## config.mk

```make
export PLATFORM = ihp-sg13g2
export DESIGN_NAME = alu_arbiter
export DESIGN_NICKNAME = d
export VERILOG_FILES = /design/src/rtl/cpu_pkg.sv /design/src/rtl/alu_arbiter_rr_pick2.sv /design/src/rtl/alu_arbiter.sv
export SDC_FILE = /design/constraint.sdc
export NUM_CORES = 1
export LEC_CHECK = 0
export BUFFER_PORTS_ARGS = -buffer_cell sg13g2_buf_2
export CORE_UTILIZATION = 52
export CTS_CLUSTER_DIAMETER = 40
export DETAILED_ROUTE_END_ITERATION = 10
export GPL_TIMING_DRIVEN = 0
export PLACE_DENSITY_LB_ADDON = 0.12
export RECOVER_POWER = 100
export SLEW_MARGIN = 5
export SYNTH_ARGS = -nofsm -noshare
export SYNTH_HDL_FRONTEND = slang
export SYNTH_SLANG_ARGS = --single-unit
export TNS_END_PERCENT = 30
```

## constraint.sdc

```tcl
create_clock -name Clock -period 1.7 [get_ports Clock]
set_input_delay 0.255 -clock Clock [delete_from_list [all_inputs] [get_ports Clock]]
set_output_delay 0.255 -clock Clock [all_outputs]
set_load 0.05 [all_outputs]
```

## src/rtl/cpu_pkg.sv

```systemverilog
// Shared encodings for the ALU and its request arbiter.
package cpu_pkg;

  localparam int ALU_WIDTH_DEFAULT = 16;

  typedef enum logic [1:0] {
    ALU_ADD = 2'b00,
    ALU_SUB = 2'b01,
    ALU_MUL = 2'b10,
    ALU_DIV = 2'b11
  } alu_op_e;

  typedef enum logic [1:0] {
    ARB_IDLE = 2'd0,
    ARB_BUSY = 2'd1,
    ARB_RESP = 2'd2
  } arb_state_e;

endpackage

```

## src/rtl/alu_arbiter_rr_pick2.sv

```systemverilog
// Two-way round-robin select: on a tie the requester not served last wins.
module rr_pick2 (
  input  logic req0_i,
  input  logic req1_i,
  input  logic last_i,
  output logic win_o,
  output logic valid_o
);

  assign valid_o = req0_i | req1_i;
  assign win_o   = (req0_i & req1_i) ? ~last_i : req1_i;

endmodule

```

## src/rtl/alu_arbiter.sv

```systemverilog
// Shares one multi-cycle ALU between two requesters: round-robin grant,
// start/done handshake with a bounded wait, and a one-cycle response.
module alu_arbiter
  import cpu_pkg::*;
#(
  parameter int WIDTH   = ALU_WIDTH_DEFAULT,
  parameter int TIMEOUT = 64
) (
  input  logic             Clock,
  input  logic             Reset_n,
  input  logic             Req0,
  input  logic             Req1,
  input  logic [1:0]       Req0_OP,
  input  logic [1:0]       Req1_OP,
  input  logic [WIDTH-1:0] Req0_A,
  input  logic [WIDTH-1:0] Req0_B,
  input  logic [WIDTH-1:0] Req1_A,
  input  logic [WIDTH-1:0] Req1_B,
  output logic             Grant0,
  output logic             Grant1,
  output logic             Resp0_Valid,
  output logic             Resp1_Valid,
  output logic [WIDTH-1:0] Resp_Result,
  output logic             Resp_Error,
  output logic [1:0]       ALUOP,
  output logic [WIDTH-1:0] ALU_A,
  output logic [WIDTH-1:0] ALU_B,
  output logic             ALU_Start,
  input  logic [WIDTH-1:0] ALU_Result,
  input  logic             ALU_Done
);

  localparam int TW = $clog2(TIMEOUT);
  localparam logic [TW-1:0] TIMER_LAST = TW'(TIMEOUT - 1);

  arb_state_e       state_q, state_d;
  logic             last_q, last_d;
  logic             owner_q, owner_d;
  logic [1:0]       op_q, op_d;
  logic [WIDTH-1:0] a_q, a_d;
  logic [WIDTH-1:0] b_q, b_d;
  logic [TW-1:0]    timer_q, timer_d;
  logic             start_q, start_d;
  logic [1:0]       grant_q, grant_d;
  logic [1:0]       resp_v_q, resp_v_d;
  logic [WIDTH-1:0] result_q, result_d;
  logic             error_q, error_d;

  logic pick_win;
  logic pick_valid;

  rr_pick2 u_pick (
    .req0_i (Req0),
    .req1_i (Req1),
    .last_i (last_q),
    .win_o  (pick_win),
    .valid_o(pick_valid)
  );

  always_ff @(posedge Clock or negedge Reset_n) begin
    if (!Reset_n) begin
      state_q  <= ARB_IDLE;
      last_q   <= 1'b1;
      owner_q  <= 1'b0;
      op_q     <= '0;
      a_q      <= '0;
      b_q      <= '0;
      timer_q  <= '0;
      start_q  <= 1'b0;
      grant_q  <= '0;
      resp_v_q <= '0;
      result_q <= '0;
      error_q  <= 1'b0;
    end else begin
      state_q  <= state_d;
      last_q   <= last_d;
      owner_q  <= owner_d;
      op_q     <= op_d;
      a_q      <= a_d;
      b_q      <= b_d;
      timer_q  <= timer_d;
      start_q  <= start_d;
      grant_q  <= grant_d;
      resp_v_q <= resp_v_d;
      result_q <= result_d;
      error_q  <= error_d;
    end
  end

  always_comb begin
    state_d  = state_q;
    last_d   = last_q;
    owner_d  = owner_q;
    op_d     = op_q;
    a_d      = a_q;
    b_d      = b_q;
    timer_d  = timer_q;
    start_d  = start_q;
    result_d = result_q;
    error_d  = error_q;
    grant_d  = '0;
    resp_v_d = '0;

    case (state_q)
      ARB_IDLE: begin
        if (pick_valid) begin
          op_d    = pick_win ? Req1_OP : Req0_OP;
          a_d     = pick_win ? Req1_A  : Req0_A;
          b_d     = pick_win ? Req1_B  : Req0_B;
          owner_d = pick_win;
          last_d  = pick_win;
          timer_d = '0;
          grant_d = pick_win ? 2'b10 : 2'b01;
          start_d = 1'b1;
          state_d = ARB_BUSY;
        end
      end
      ARB_BUSY: begin
        // Done is checked first so a completion on the last allowed cycle is not lost.
        if (ALU_Done) begin
          result_d = ALU_Result;
          error_d  = 1'b0;
          start_d  = 1'b0;
          resp_v_d = owner_q ? 2'b10 : 2'b01;
          state_d  = ARB_RESP;
        end else if (timer_q == TIMER_LAST) begin
          result_d = '0;
          error_d  = 1'b1;
          start_d  = 1'b0;
          resp_v_d = owner_q ? 2'b10 : 2'b01;
          state_d  = ARB_RESP;
        end else begin
          timer_d = timer_q + 1'b1;
        end
      end
      ARB_RESP: begin
        state_d = ARB_IDLE;
      end
      default: begin
        start_d = 1'b0;
        state_d = ARB_IDLE;
      end
    endcase
  end

  assign Grant0      = grant_q[0];
  assign Grant1      = grant_q[1];
  assign Resp0_Valid = resp_v_q[0];
  assign Resp1_Valid = resp_v_q[1];
  assign Resp_Result = result_q;
  assign Resp_Error  = error_q;
  assign ALUOP       = op_q;
  assign ALU_A       = a_q;
  assign ALU_B       = b_q;
  assign ALU_Start   = start_q;

endmodule

```

== Word level (Yosys, flattened, before mapping) ==
Cells that the tools add are included.

* Output and inout port bits: 56
* Bits in registers: 66
* Input port bits: 89
* Logic and storage cells: 59

* Eq/ne operators: 7
* Add/sub/neg operators: 1
* Muxes and demuxes: 27
* Reductions and logical operators: 8
* Bitwise operators: 4

{| class="wikitable"
|+ Operators by type and width
! cell !! number
|-
| two-way mux 16 bit || 4
|-
| two-way mux 2 bit || 11
|-
| two-way mux 6 bit || 3
|-
| case mux 6 bit (2 select lines) || 1
|-
| adder 6 x 1 -> 6 bit, second input constant || 1
|-
| equality test 6 bit, second input constant || 1
|-
| two-way mux 1 bit || 6
|-
| != test 2 bit, second input constant || 3
|-
| AND reduction 2 bit || 3
|-
| case mux 2 bit (2 select lines) || 1
|-
| AND reduction 4 bit || 1
|-
| nonzero test 2 bit || 2
|-
| != test 3 bit, second input constant || 1
|-
| case mux 1 bit (3 select lines) || 1
|-
| AND reduction 3 bit || 1
|-
| equality test 2 x 1 -> 1 bit, second input constant || 1
|-
| equality test 2 bit, second input constant || 1
|-
| zero test 2 bit || 1
|-
| inverter 1 bit || 2
|-
| bitwise AND 1 bit || 1
|-
| bitwise OR 1 bit || 1
|}

== Depth between registers and ports, before layout ==
Gate-level depths: netlist (run 1).

* Depth after elaboration: 5
* Depth in mapped cells: 7

== Cells and area by module ==
Synthesis (run 1) repeated with hierarchy kept, for this count alone.

* Cell total of the unflattened synthesis: 321
* Area total of the unflattened synthesis: 5,414.2 µm²

{| class="wikitable"
|+ By module, submodules not included
! module !! area an instance (µm²) !! times used !! cells an instance
|-
| alu_arbiter || 5,390.6 || 1 || 318
|-
| rr_pick2 || 23.6 || 1 || 3
|}

== Worst setup path after synthesis (run 1) ==
OpenSTA, ideal clock, no wires.

* Path kind: reg2reg
* Start point: register timer_q[2]
* End point: register result_q[10], in the netlist Resp_Result[10]
* Path buffers: 2
* Stages on the path, launching flop included: 7
* Setup time: 0.122 ns
* Required time: 1.578 ns
* Arrival: 0.815 ns
* Setup slack: 0.763 ns
* Period minus slack after synthesis: 0.937 ns
* Path through: dfrbpq_1 -> and3_1 -> and4_1 -> a21o_2 -> buf_8 -> buf_16 -> o21ai_1

* Longest elaborated chain between the ends: 3

{| class="wikitable"
|+ RTL lines
! item !! RTL line !! source
|-
| start: declaration || alu_arbiter.sv:42 || <nowiki>logic [TW-1:0] timer_q, timer_d;</nowiki>
|-
| start signal: assignment || alu_arbiter.sv:81 || <nowiki>timer_q <= timer_d;</nowiki>
|-
| equality test 6 bit || alu_arbiter.sv:126 || <nowiki>end else if (timer_q == TIMER_LAST) begin</nowiki>
|-
| nonzero test 2 bit (no line) || -- ||
|-
| AND reduction 2 bit (no line) || -- ||
|-
| end signal: assignment || alu_arbiter.sv:85 || <nowiki>result_q <= result_d;</nowiki>
|-
| end: declaration || alu_arbiter.sv:46 || <nowiki>logic [WIDTH-1:0] result_q, result_d;</nowiki>
|}

No other way between the ends.
A chain may end at the register's enable or synchronous reset.

== Worst setup path after layout (run 1) ==
* Start point: register state_q[0]
* End point: register result_q[9], in the netlist Resp_Result[9]

* Longest elaborated chain between the ends: 2

{| class="wikitable"
|+ RTL lines
! item !! RTL line !! source
|-
| start: declaration || alu_arbiter.sv:36 || <nowiki>arb_state_e state_q, state_d;</nowiki>
|-
| start signal: assignment || alu_arbiter.sv:75 || <nowiki>state_q <= state_d;</nowiki>
|-
| equality test 2 x 1 -> 1 bit || alu_arbiter.sv:104 || <nowiki>case (state_q)</nowiki>
|-
| AND reduction 2 bit (no line) || -- ||
|}

No other way between the ends.

==> metrics.txt, run 1 <==
LEAKAGE=215 nW; power share of the clock group=17.6%; reg-to-reg startpoint=state_q[0]$_DFFE_PN0P_; iteration count of the initial detailed-routing pass=4; GRT Util Overall=9.54%; Die ar.=18300 µm²; Tapcell Cnt=0; Hold Path Class=input port to register; Critical Path Sink Type=register; footprint of the multi-input gates=1370 µm²; PnR Total Power=6.74 mW; total net switching power=2.35 mW; critical path endpoint=Resp_Result[9]$_DFFE_PN0P_; RR Endpoint=Resp_Result[9]$_DFFE_PN0P_; simple-gate share of the synthesized area=7.45%; largest family of logic cells by synthesized area=compound AO/OA/AOI/OAI gates; CTS tree=done; stages on the worst setup path=10; Post-CTS Hold Buffers=0; final max-slew violation count=0; maximum VDD drop=0.0150 V; Distinct cells, synth=23; violated checks=fanout limit; DR vias=~2600; clk sink count=66; CP max stage delay=0.20 ns; Int Power=4.39 mW; Starting Density=53.1%; Die Ht=around 140 µm; xor/xnor share of the synthesized area=0%; DP HPWL=10100 µm; WP buf/inv=6; Slew @ Worst Pin=0.236 ns; Sw Ratio=34.8%; Ys Warns=1; vias in the first global route=approximately 2700; CP dominant cell by count=buf_1; I/O pin cnt=between 100 and 150; nets=559; CP delay by family, top=buffers and inverters; Final Skew=0.00424 ns; PwrDens=964 nW/µm²; Reg power frac=47.6%; largest net degree at the start of global routing=17; Seq/Total Area, Yosys=62.0%; Final Hold Fails=0; hold depth=3; unrepaired setup endpoints after global routing=false; R2R setup slack=0.15 ns; area grow syn2layout=34.1%; CP max FO=8; Syn Area/Cell=~19 µm²; Antenna Cells=0; initial DRC count=128; relative slew slack=90.6%; synthesized flop and latch total=66; syn nets=370; Util after Layout=between 70% and 80%; ANT nets after route=0; Mapped Area=5210 µm²; Final setup viols=0; Reg area=about 3200 µm²; total of max-cap violations=0; Max Root-Sink Buffers=2; H-tree depth=4; DRC=0; CP required=1.90 ns; CP Launch Type=register; Clk Latency, worst-skew pair=about 0.33 ns; drt wl/cell=around 26 µm; top cell type's share of synthesized area=between 60% and 70%; Filler cells=511; pins over their fanout limit=1; CP Cell Sequence=nor2b_2 -> and2_1 -> buf_4 -> buf_1 -> a21o_2 -> buf_8 -> buf_2 -> buf_16 -> buf_1 -> o21ai_1; # rows=26; Vias/cell=~5.5; CTS Buf Count=17; drt total wl=approximately 12000 µm; Core Box Area=9810 µm²; setup TNS=0 ns; Compound-Gate Fraction of Synth Area=18.4%; antenna violations before repair=0; reg2reg path depth=10; share of layout cells above drive strength 1=23.4%; Clk Tree Root Cell=buf_4; first-pass GRT wire length=18900 µm; Tcrit/Tclk final=91.0%; CP max-delay cell=dfrbpq_1; top post-synthesis cells by area=dfrbpq_1 62%, o21ai_1 8.9%, a22oi_1 7.3%, inv_1 6.0%, buf_8 3.2%; most frequent cells in the layout=93 x buf_1, 89 x buf_2, 71 x inv_1, 66 x dfrbpq_1, 51 x o21ai_1; input/output buffers=144; Mapped Cells=281; status=finished, violations left; mux cell area share after synthesis=0.348%; Routability Congestion=0.512; WS Path Type=register to register; CP arrival=1.75 ns; CP startpoint=state_q[0]$_DFFE_PN0P_; cell taking the most area after synthesis=dfrbpq_1; total gr overflow=0; combinational share of power=34.8%; clock transition at the registers of the reported paths=0.03 ns; commonest non-fill, non-tap cell in the layout=buf_1; Die W=135 µm; Tmin final=1.55 ns; Max Fclk=0.647 GHz
-- layer usage --
metal	part of all wire [%]	GRT usage (%)	wire length, µm
Metal4	3.3	0.181	416
Metal2	57	26.5	7100
Metal3	40	13.1	4920
Metal5	0	0	0
-- cell families after synthesis --
logic type	Yosys count
compound gates	97
buf+inv	74
flops	66
mux	1
simple gates	43
-- metrics by stage --
| stage | hold slack, ns | worst slack, ns | instances | cell area (µm²) |
|---|---|---|---|---|
| 2_1_floorplan | 0.236 | 0.763 | 281 | 5210 |
| 3_3_place_gp | 0.256 | 0.390 | 425 | 6520 |
| 3_5_place_dp | 0.251 | 0.0913 | 451 | 6710 |
| 4_1_cts | 0.0706 | 0.0692 | 482 | 7180 |
| 5_1_grt | 0.0715 | 0.0455 | 482 | 6990 |
| 6_report | 0.0823 | 0.154 | 482 | 6990 |
-- flip-flops by register name (all words and copies together) (netlist names), 2 cells and up --
signal       flops
Resp_Result     16
ALU_B           16
ALU_A           16
ALUOP            2
timer_q          6
grant_q          2
resp_v_q         2
state_q          2
-- cells in the mapped netlist --
cell type / n
and4_1: 4
nor2b_1: 3
a21o_2: 1
mux2_1: 1
inv_1: 57
nand2_1: 17
a21oi_1: 7
buf_1: 3
and3_1: 2
nand4_1: 1
nor2b_2: 1
buf_8: 7
nor2_1: 3
a21o_1: 3
dfrbpq_1: 66
o21ai_1: 51
buf_2: 3
buf_16: 1
a22oi_1: 35
nor3_1: 6
or2_1: 1
buf_4: 3
and2_1: 5
-- power by group through the flow --
| stage | combinational (mW) | clock [mW] | sequential (mW) |
|---|---|---|---|
| 2_1_floorplan | 0.767 | 0 | 4.18 |
| 6_report | 2.35 | 1.18 | 3.21 |
| 5_1_grt | 2.52 | 1.27 | 3.26 |
| 4_1_cts | 2.58 | 1.20 | 3.22 |
| 3_5_place_dp | 2.56 | 0 | 3.24 |
| 3_3_place_gp | 2.45 | 0 | 3.22 |
-- final cells by class --
type,instances,area share [%]
multi-input cells,141,19.5
plain buffers,17,3.11
clock inverters,14,1.09
repair buffers,170,20.0
flip-flops and latches,66,46.2
clock buffers,17,5.61
inverters,57,4.44
-- worst min path at each step --
stage	startpoint	slack, ns	end
floorplan	owner_q$_DFFE_PN0P_	0.24	resp_v_q[0]$_DFF_PN0_
global placement	owner_q$_DFFE_PN0P_	0.26	resp_v_q[0]$_DFF_PN0_
detailed placement	owner_q$_DFFE_PN0P_	0.25	resp_v_q[0]$_DFF_PN0_
CTS	ALU_Result[2]	0.07	Resp_Result[2]$_DFFE_PN0P_
global route	ALU_Result[14]	0.07	Resp_Result[14]$_DFFE_PN0P_
finish	ALU_Result[2]	0.08	Resp_Result[2]$_DFFE_PN0P_
-- worst min-delay path: stages --
cell and delay [ns]:
buf_2 0.06, nand2_1 0.03, o21ai_1 0.04
-- timing repair --
item / in CTS / in global routing
setup endpoints to repair: 0 / 8
setup buffers: 0 / 0
resized for setup: 0 / 1
endpoints found under the hold margin: 0 / 0
No activity file was read; power rests on OpenSTA's default activity.
==> inputs of run 2 (changes only) <==
SKIP_LAST_GASP = 1   (was not set)
SYNTH_HIERARCHICAL = 1   (was not set)
==> run 2 against run 1 <==
Clock skew shrank 0.0016 ns. Wire length increased by 5.9%. Sequential power hardly changed. Clock-buffer cell count stayed put. Cell area grew 4.1%. Critical endpoint is now Resp_Result[8]$_DFFE_PN0P_. Non-clock buffer count rose by 5. Hold slack gained 0.0065 ns. The run still ends with fanout limit unresolved. Final cell count rose by 8.9%. Critical path type unchanged. Sequential cell count unchanged. First-iteration DRC count rose by 19%. Fmax increased by 5.3%.
==> metrics.txt, run 2 <==
Reg power frac=47.8% (was 47.6%); total net switching power=2.41 mW (was 2.35 mW); Seq/Total Area, Yosys=59.7% (was 62.0%); maximum VDD drop=0.00669 V (was 0.0150 V); drt total wl=13200 µm (was 12400 µm); Final setup viols=0 (unchanged); placed instance area=6930 µm² (was 6710 µm²); CP arrival=1.67 ns (was 1.75 ns); Mapped Cells=321 (was 281); Routability Congestion=0.575 (was 0.512); area grow syn2layout=34.4% (was 34.1%); status=finished, violations left (unchanged); input/output buffers=144 (unchanged); clock transition at the registers of the reported paths=0.03 ns (about the same); combinational share of power=34.6% (was 34.8%); # rows=26 (unchanged); power share of the clock group=17.6% (about the same); violated checks=fanout limit (unchanged); top cells by count, synth=74 x a21oi_1, 66 x dfrbpq_1, 42 x nor2_1 (was 66 x dfrbpq_1, 57 x inv_1, 51 x o21ai_1); Mapped Area=5410 µm² (was 5210 µm²); Syn Area/Cell=16.9 µm² (was 18.6 µm²); Die Ht=137 µm (was 135 µm); pins over their fanout limit=1 (unchanged); top cell type's share of synthesized area=59.7% (was 62.0%); Final Hold Fails=0 (unchanged); total of max-cap violations=0 (unchanged); pre-CTS WS=0.120 ns (was 0.0913 ns); PnR Total Power=6.74 mW (about the same); DRC=0 (unchanged); CP max FO=8 (unchanged); antenna violations before repair=0 (unchanged); vias in the first global route=2957 (was 2722); nets=602 (was 559); DP HPWL=10700 µm (was 10100 µm); DR vias=2852 (was 2629); largest net degree at the start of global routing=17 (unchanged); relative slew slack=89.9% (was 90.6%); Hold Path Class=input port to register (unchanged); initial DRC count=152 (was 128); most common cell in the synthesized netlist=a21oi_1 (was dfrbpq_1); Tmin final=1.47 ns (was 1.55 ns); ANT nets after route=0 (unchanged); H-tree depth=4 (unchanged); WL Metal2=7140 µm (was 7100 µm); Clk Tree Root Cell=buf_4 (unchanged); post_cts resized=0 (unchanged); PwrDens=926 nW/µm² (was 964 nW/µm²); CTS Buf Count=17 (unchanged); Die ar.=18800 µm² (was 18300 µm²); synthesized flop and latch total=66 (unchanged); CTS tree=done (unchanged); Hold Slack=0.0888 ns (was 0.0823 ns); Tcrit/Tclk final=86.3% (was 91.0%); CP max stage delay=0.22 ns (was 0.20 ns); Setup Fix Bufs, Post-CTS=0 (unchanged); Antenna Cells=0 (unchanged); CP dominant cell by count=buf_1 (unchanged); share of layout cells above drive strength 1=20.2% (was 23.4%); Top FF cell, synth=dfrbpq_1 (unchanged); drt wl/cell=25.1 µm (was 25.8 µm); total gr overflow=0 (unchanged); I/O pin cnt=145 (unchanged); final max-slew violation count=0 (unchanged); WS Path Type=register to register (unchanged); Layout Cells excl Fill=525 (was 482); Tapcell Cnt=0 (unchanged); GRT Util Overall=9.63% (was 9.54%); fin worst setup slack=0.232 ns (was 0.154 ns); unrepaired setup endpoints after global routing=false (unchanged); syn nets=410 (was 370); Max Root-Sink Buffers=2 (unchanged); commonest non-fill, non-tap cell in the layout=buf_1 (unchanged); Int Power=4.33 mW (was 4.39 mW); Util after Layout=72.8% (was 71.2%); Detail Route Metal3 WL=5680 µm (was 4920 µm); CP max-delay cell=dfrbpq_1 (unchanged); Core Box Area=10000 µm² (was 9810 µm²); Vias/cell=5.43 (was 5.45); Max Fclk=0.681 GHz (was 0.647 GHz); Critical Path Sink Type=register (unchanged); Distinct cells, synth=24 (was 23); Final Skew=0.00265 ns (was 0.00424 ns); most frequent cells in the layout=105 x buf_1, 87 x buf_2, 74 x a21oi_1, 66 x dfrbpq_1, 42 x nor2_1 (was 93 x buf_1, 89 x buf_2, 71 x inv_1, 66 x dfrbpq_1, 51 x o21ai_1); setup TNS=0 ns (unchanged); Inst Count DP=494 (was 451); WL Metal4=356 µm (was 416 µm); first-pass GRT wire length=20100 µm (was 18900 µm); Sw Ratio=35.7% (was 34.8%); iteration count of the initial detailed-routing pass=4 (unchanged); CP Launch Type=register (unchanged); CP Cell Sequence=and4_1 -> nand3_1 -> a21oi_2 -> buf_1 -> buf_1 -> buf_1 -> o21ai_1 (was nor2b_2 -> and2_1 -> buf_4 -> buf_1 -> a21o_2 -> buf_8 -> buf_2 -> buf_16 -> buf_1 -> o21ai_1); top post-synthesis cells by area=dfrbpq_1 60%, a21oi_1 12%, nor2b_1 6.2%, nor2_1 5.6%, o21ai_1 3.0% (was dfrbpq_1 62%, o21ai_1 8.9%, a22oi_1 7.3%, inv_1 6.0%, buf_8 3.2%); Slew @ Worst Pin=0.252 ns (was 0.236 ns); CP required=1.90 ns (about the same); Post-CTS Hold Buffers=0 (unchanged); cell taking the most area after synthesis=dfrbpq_1 (unchanged); Ys Warns=4 (was 1); LEAKAGE=210 nW (was 215 nW); Starting Density=54.1% (was 53.1%); clk sink count=66 (unchanged); cell area after layout=7280 µm² (was 6990 µm²); Die W=137 µm (was 135 µm); Clk Latency, worst-skew pair=0.33 ns (about the same)
## run 2: changes by cell type in the layout (fill, tap and decap cells not counted), sizes merged, moves of 33 or more
| cell | change |
|---|---|
| inv | -35 |
| o21ai | -33 |
| nor2 | +40 |
| nor2b | +33 |
| a21oi | +68 |
| a22oi | -35 |
## run 2: path summary, 6_finish.rpt
| path | startpoint | to | slack [ns] | cells past startpoint |
|---|---|---|---|---|
| min in group asynchronous | Reset_n | timer_q[2]$_DFFE_PN0P_ | 0.28 | 2 |
| setup reg to reg | timer_q[1]$_DFFE_PN0P_ | Resp_Result[8]$_DFFE_PN0P_ | 0.23 | 7 |
| max in group asynchronous | Reset_n | grant_q[1]$_DFF_PN0_ | 0.85 | 4 |
| hold / removal | ALU_Result[6] | Resp_Result[6]$_DFFE_PN0P_ | 0.09 | 3 |
| setup / recovery | timer_q[1]$_DFFE_PN0P_ | Resp_Result[8]$_DFFE_PN0P_ | 0.23 | 7 |
| hold reg to reg | owner_q$_DFFE_PN0P_ | resp_v_q[0]$_DFF_PN0_ | 0.26 | 1 |
## run 2: layout make-up
| type | count | area [µm²] |
|---|---|---|
| sequential | 66 | 3230 |
| fill | 511 | 2720 |
| multi-input combinational | 214 | 1910 |
| timing repair buffer | 173 | 1410 |
| clock buffer | 17 | 392 |
| buffer | 19 | 138 |
| inverter | 22 | 120 |
| clock inverter | 14 | 76.2 |
## run 2: power groups by stage
stage          registers [mW]  logic, mW  clock network [mW]
5_1_grt                  3.27       2.52                1.28
3_5_place_dp             3.24       2.50                   0
4_1_cts                  3.23       2.51                1.20
2_1_floorplan            4.20      0.655                   0
3_3_place_gp             3.23       2.38                   0
6_report                 3.22       2.33                1.19
## run 2: metal layers
layer	vias up	part of all wire [%]	track usage (%)
Metal5	-	0	0
Metal4	0	2.7	0
Metal3	48	43	14.2
Metal2	1300	54	25.8
Metal1	1504	-	-
## run 2: logic make-up after synthesis
kind of cell    after synthesis  synth area share [%]
simple gates                117                  18.2
buf+inv                      41                  5.09
mux                           4                  1.34
flops                        66                  59.7
compound gates               93                  15.7
## run 2: worst max-delay path: cells and delay by family (launching register included)
family | cells | cell delay [ns]
buf+inv | 3 | 0.52
flops | 1 | 0.22
compound gates | 2 | 0.24
simple gates | 2 | 0.38
==> inputs of run 3 (changes only) <==
BUFFER_PORTS_ARGS = -buffer_cell sg13g2_buf_4   (was -buffer_cell sg13g2_buf_2)
==> run 3 against run 2 <==
The flow still finishes with violations (fanout limit). Wire length rose by 5.5%. Via count fell by 0.39%. Sequential cell count did not move. Clock-buffer cell count did not move. Worst setup slack got worse by 0.038 ns. Clock skew rose by 0.00088 ns. Largest cell class unchanged.
==> metrics.txt, run 3 (same netlist as run 2, synthesis figures left out) <==
status=finished, violations left (unchanged); violated checks=fanout limit (unchanged); Final setup viols=0 (unchanged); reg2reg path depth=7 (unchanged); largest net degree at the start of global routing=17 (unchanged); CP arrival=1.71 ns (was 1.67 ns); Final Skew=0.00353 ns (was 0.00265 ns); I/O pin cnt=145 (unchanged); clock transition at the registers of the reported paths=0.03 ns (about the same); Die Ht=137 µm (unchanged); commonest non-fill, non-tap cell in the layout=buf_1 (unchanged); CP Launch Type=register (unchanged); nets=602 (unchanged); CP max FO=8 (unchanged); iteration count of the initial detailed-routing pass=4 (unchanged); unrepaired setup endpoints after global routing=false (unchanged); total of max-cap violations=0 (unchanged); first-pass GRT wire length=21300 µm (was 20100 µm); vias in the first global route=3020 (was 2957); H-tree depth=4 (unchanged); CTS tree=done (unchanged); CP startpoint=timer_q[1]$_DFFE_PN0P_ (unchanged); R2R setup slack=0.19 ns (was 0.23 ns); ANT nets after route=0 (unchanged); # rows=26 (unchanged); total gr overflow=0 (unchanged); Critical Path Sink Type=register (unchanged); Tapcell Cnt=0 (unchanged); area grow syn2layout=43.3% (was 34.4%); most frequent cells in the layout=104 x buf_1, 88 x buf_4, 74 x a21oi_1, 66 x dfrbpq_1, 42 x nor2_1 (was 105 x buf_1, 87 x buf_2, 74 x a21oi_1, 66 x dfrbpq_1, 42 x nor2_1); Detail Route Metal3 WL=5760 µm (was 5680 µm); Max Fclk=0.664 GHz (was 0.681 GHz); antenna violations before repair=0 (unchanged); pins over their fanout limit=1 (unchanged); CP max-delay cell=dfrbpq_1 (unchanged); CTS Buf Count=17 (unchanged); Routability Congestion=0.577 (was 0.575); Clk Tree Root Cell=buf_4 (unchanged); Final Hold Fails=0 (unchanged); Vias/cell=5.41 (was 5.43); Max Root-Sink Buffers=2 (unchanged); WS Path Type=register to register (unchanged); initial DRC count=139 (was 152); CP dominant cell by count=buf_1 (unchanged); CP max stage delay=0.23 ns (was 0.22 ns); Util after Layout=77.6% (was 72.8%); CP required=1.90 ns (about the same); drt wl/cell=26.5 µm (was 25.1 µm); PnR Total Power=6.82 mW (was 6.74 mW); PwrDens=879 nW/µm² (was 926 nW/µm²); CP delay by family, top=buffers and inverters (unchanged); maximum VDD drop=0.00831 V (was 0.00669 V); LEAKAGE=200 nW (was 210 nW); WP buf/inv=3 (unchanged); drt total wl=13900 µm (was 13200 µm); GRT Util Overall=10.2% (was 9.63%); Die W=137 µm (unchanged); Antenna Cells=0 (unchanged); post_cts resized=0 (unchanged); relative slew slack=90.1% (was 89.9%); final max-slew violation count=0 (unchanged); Clk Latency, worst-skew pair=0.33 ns (about the same); Tcrit/Tclk final=88.6% (was 86.3%); Core Box Area=10000 µm² (unchanged); Slew @ Worst Pin=0.248 ns (was 0.252 ns); RR Endpoint=Resp_Result[8]$_DFFE_PN0P_ (unchanged); Post-CTS Hold Buffers=0 (unchanged); WL Metal2=7810 µm (was 7140 µm); Hold EP=Resp_Result[15]$_DFFE_PN0P_ (was Resp_Result[6]$_DFFE_PN0P_); Hold Slack=0.0876 ns (was 0.0888 ns); share of layout cells above drive strength 1=20.2% (unchanged); clk sink count=66 (unchanged); DR vias=2841 (was 2852); Starting Density=54.1% (unchanged); Tmin final=1.51 ns (was 1.47 ns); input/output buffers=144 (unchanged); reg-to-reg startpoint=timer_q[1]$_DFFE_PN0P_ (unchanged); Hold Path Class=input port to register (unchanged); Die ar.=18800 µm² (unchanged); DRC=0 (unchanged); WL Metal4=313 µm (was 356 µm); Setup Fix Bufs, Post-CTS=0 (unchanged); HP Start=ALU_Result[15] (was ALU_Result[6]); hold depth=3 (unchanged); setup TNS=0 ns (unchanged); CP Cell Sequence=and4_1 -> nand3_1 -> a21oi_2 -> buf_1 -> buf_1 -> buf_1 -> o21ai_1 (unchanged); DP HPWL=11300 µm (was 10700 µm)
## run 3: changes by cell type in the layout (fill, tap and decap cells not counted), sizes merged
cell         previous run  this run
dlygate4sd2             0         1
buf                   209       208
## run 3: worst max path at each step
stage | to | cells after the start
2_1_floorplan | ALU_A[0]$_DFFE_PN0P_ | 7
3_5_place_dp | ALU_A[11]$_DFFE_PN0P_ | 10
6_report | Resp_Result[8]$_DFFE_PN0P_ | 7
4_1_cts | Resp_Result[8]$_DFFE_PN0P_ | 7
3_3_place_gp | ALU_A[9]$_DFFE_PN0P_ | 8
5_1_grt | Resp_Result[8]$_DFFE_PN0P_ | 7
## run 3: cell type report
cell class	count	area, µm²
fill	448	2240
multi-input combinational	214	1910
inverter	22	120
clock inverter	14	76.2
timing repair buffer	173	1890
buffer	19	138
sequential	66	3230
clock buffer	17	392
## run 3: worst min-delay path: stages
cell     delay, ns
buf_4         0.06
nand2_1       0.03
o21ai_1       0.04
## run 3: routing by layer
metal | vias to the layer above | part of all wire, % | global-route usage [%]
Metal2 | 1275 | 56 | 28.0
Metal1 | 1504 | - | -
Metal4 | 5 | 2.3 | 0
Metal5 | - | 0.11 | 0
Metal3 | 57 | 41 | 14.5
## run 3: per-stage QoR
step,instances,area [µm²],worst slack (ns)
2_1_floorplan,321,5410,0.673
3_3_place_gp,465,7500,0.360
3_5_place_dp,494,7710,0.0931
4_1_cts,525,8180,0.198
5_1_grt,525,7760,0.0634
6_report,525,7760,0.194
## run 3: where the power goes
group          switching [mW]  total, mW  internal, mW
clock                   0.451       1.18         0.732
sequential              0.220       3.23          3.01
combinational            1.77       2.40         0.631
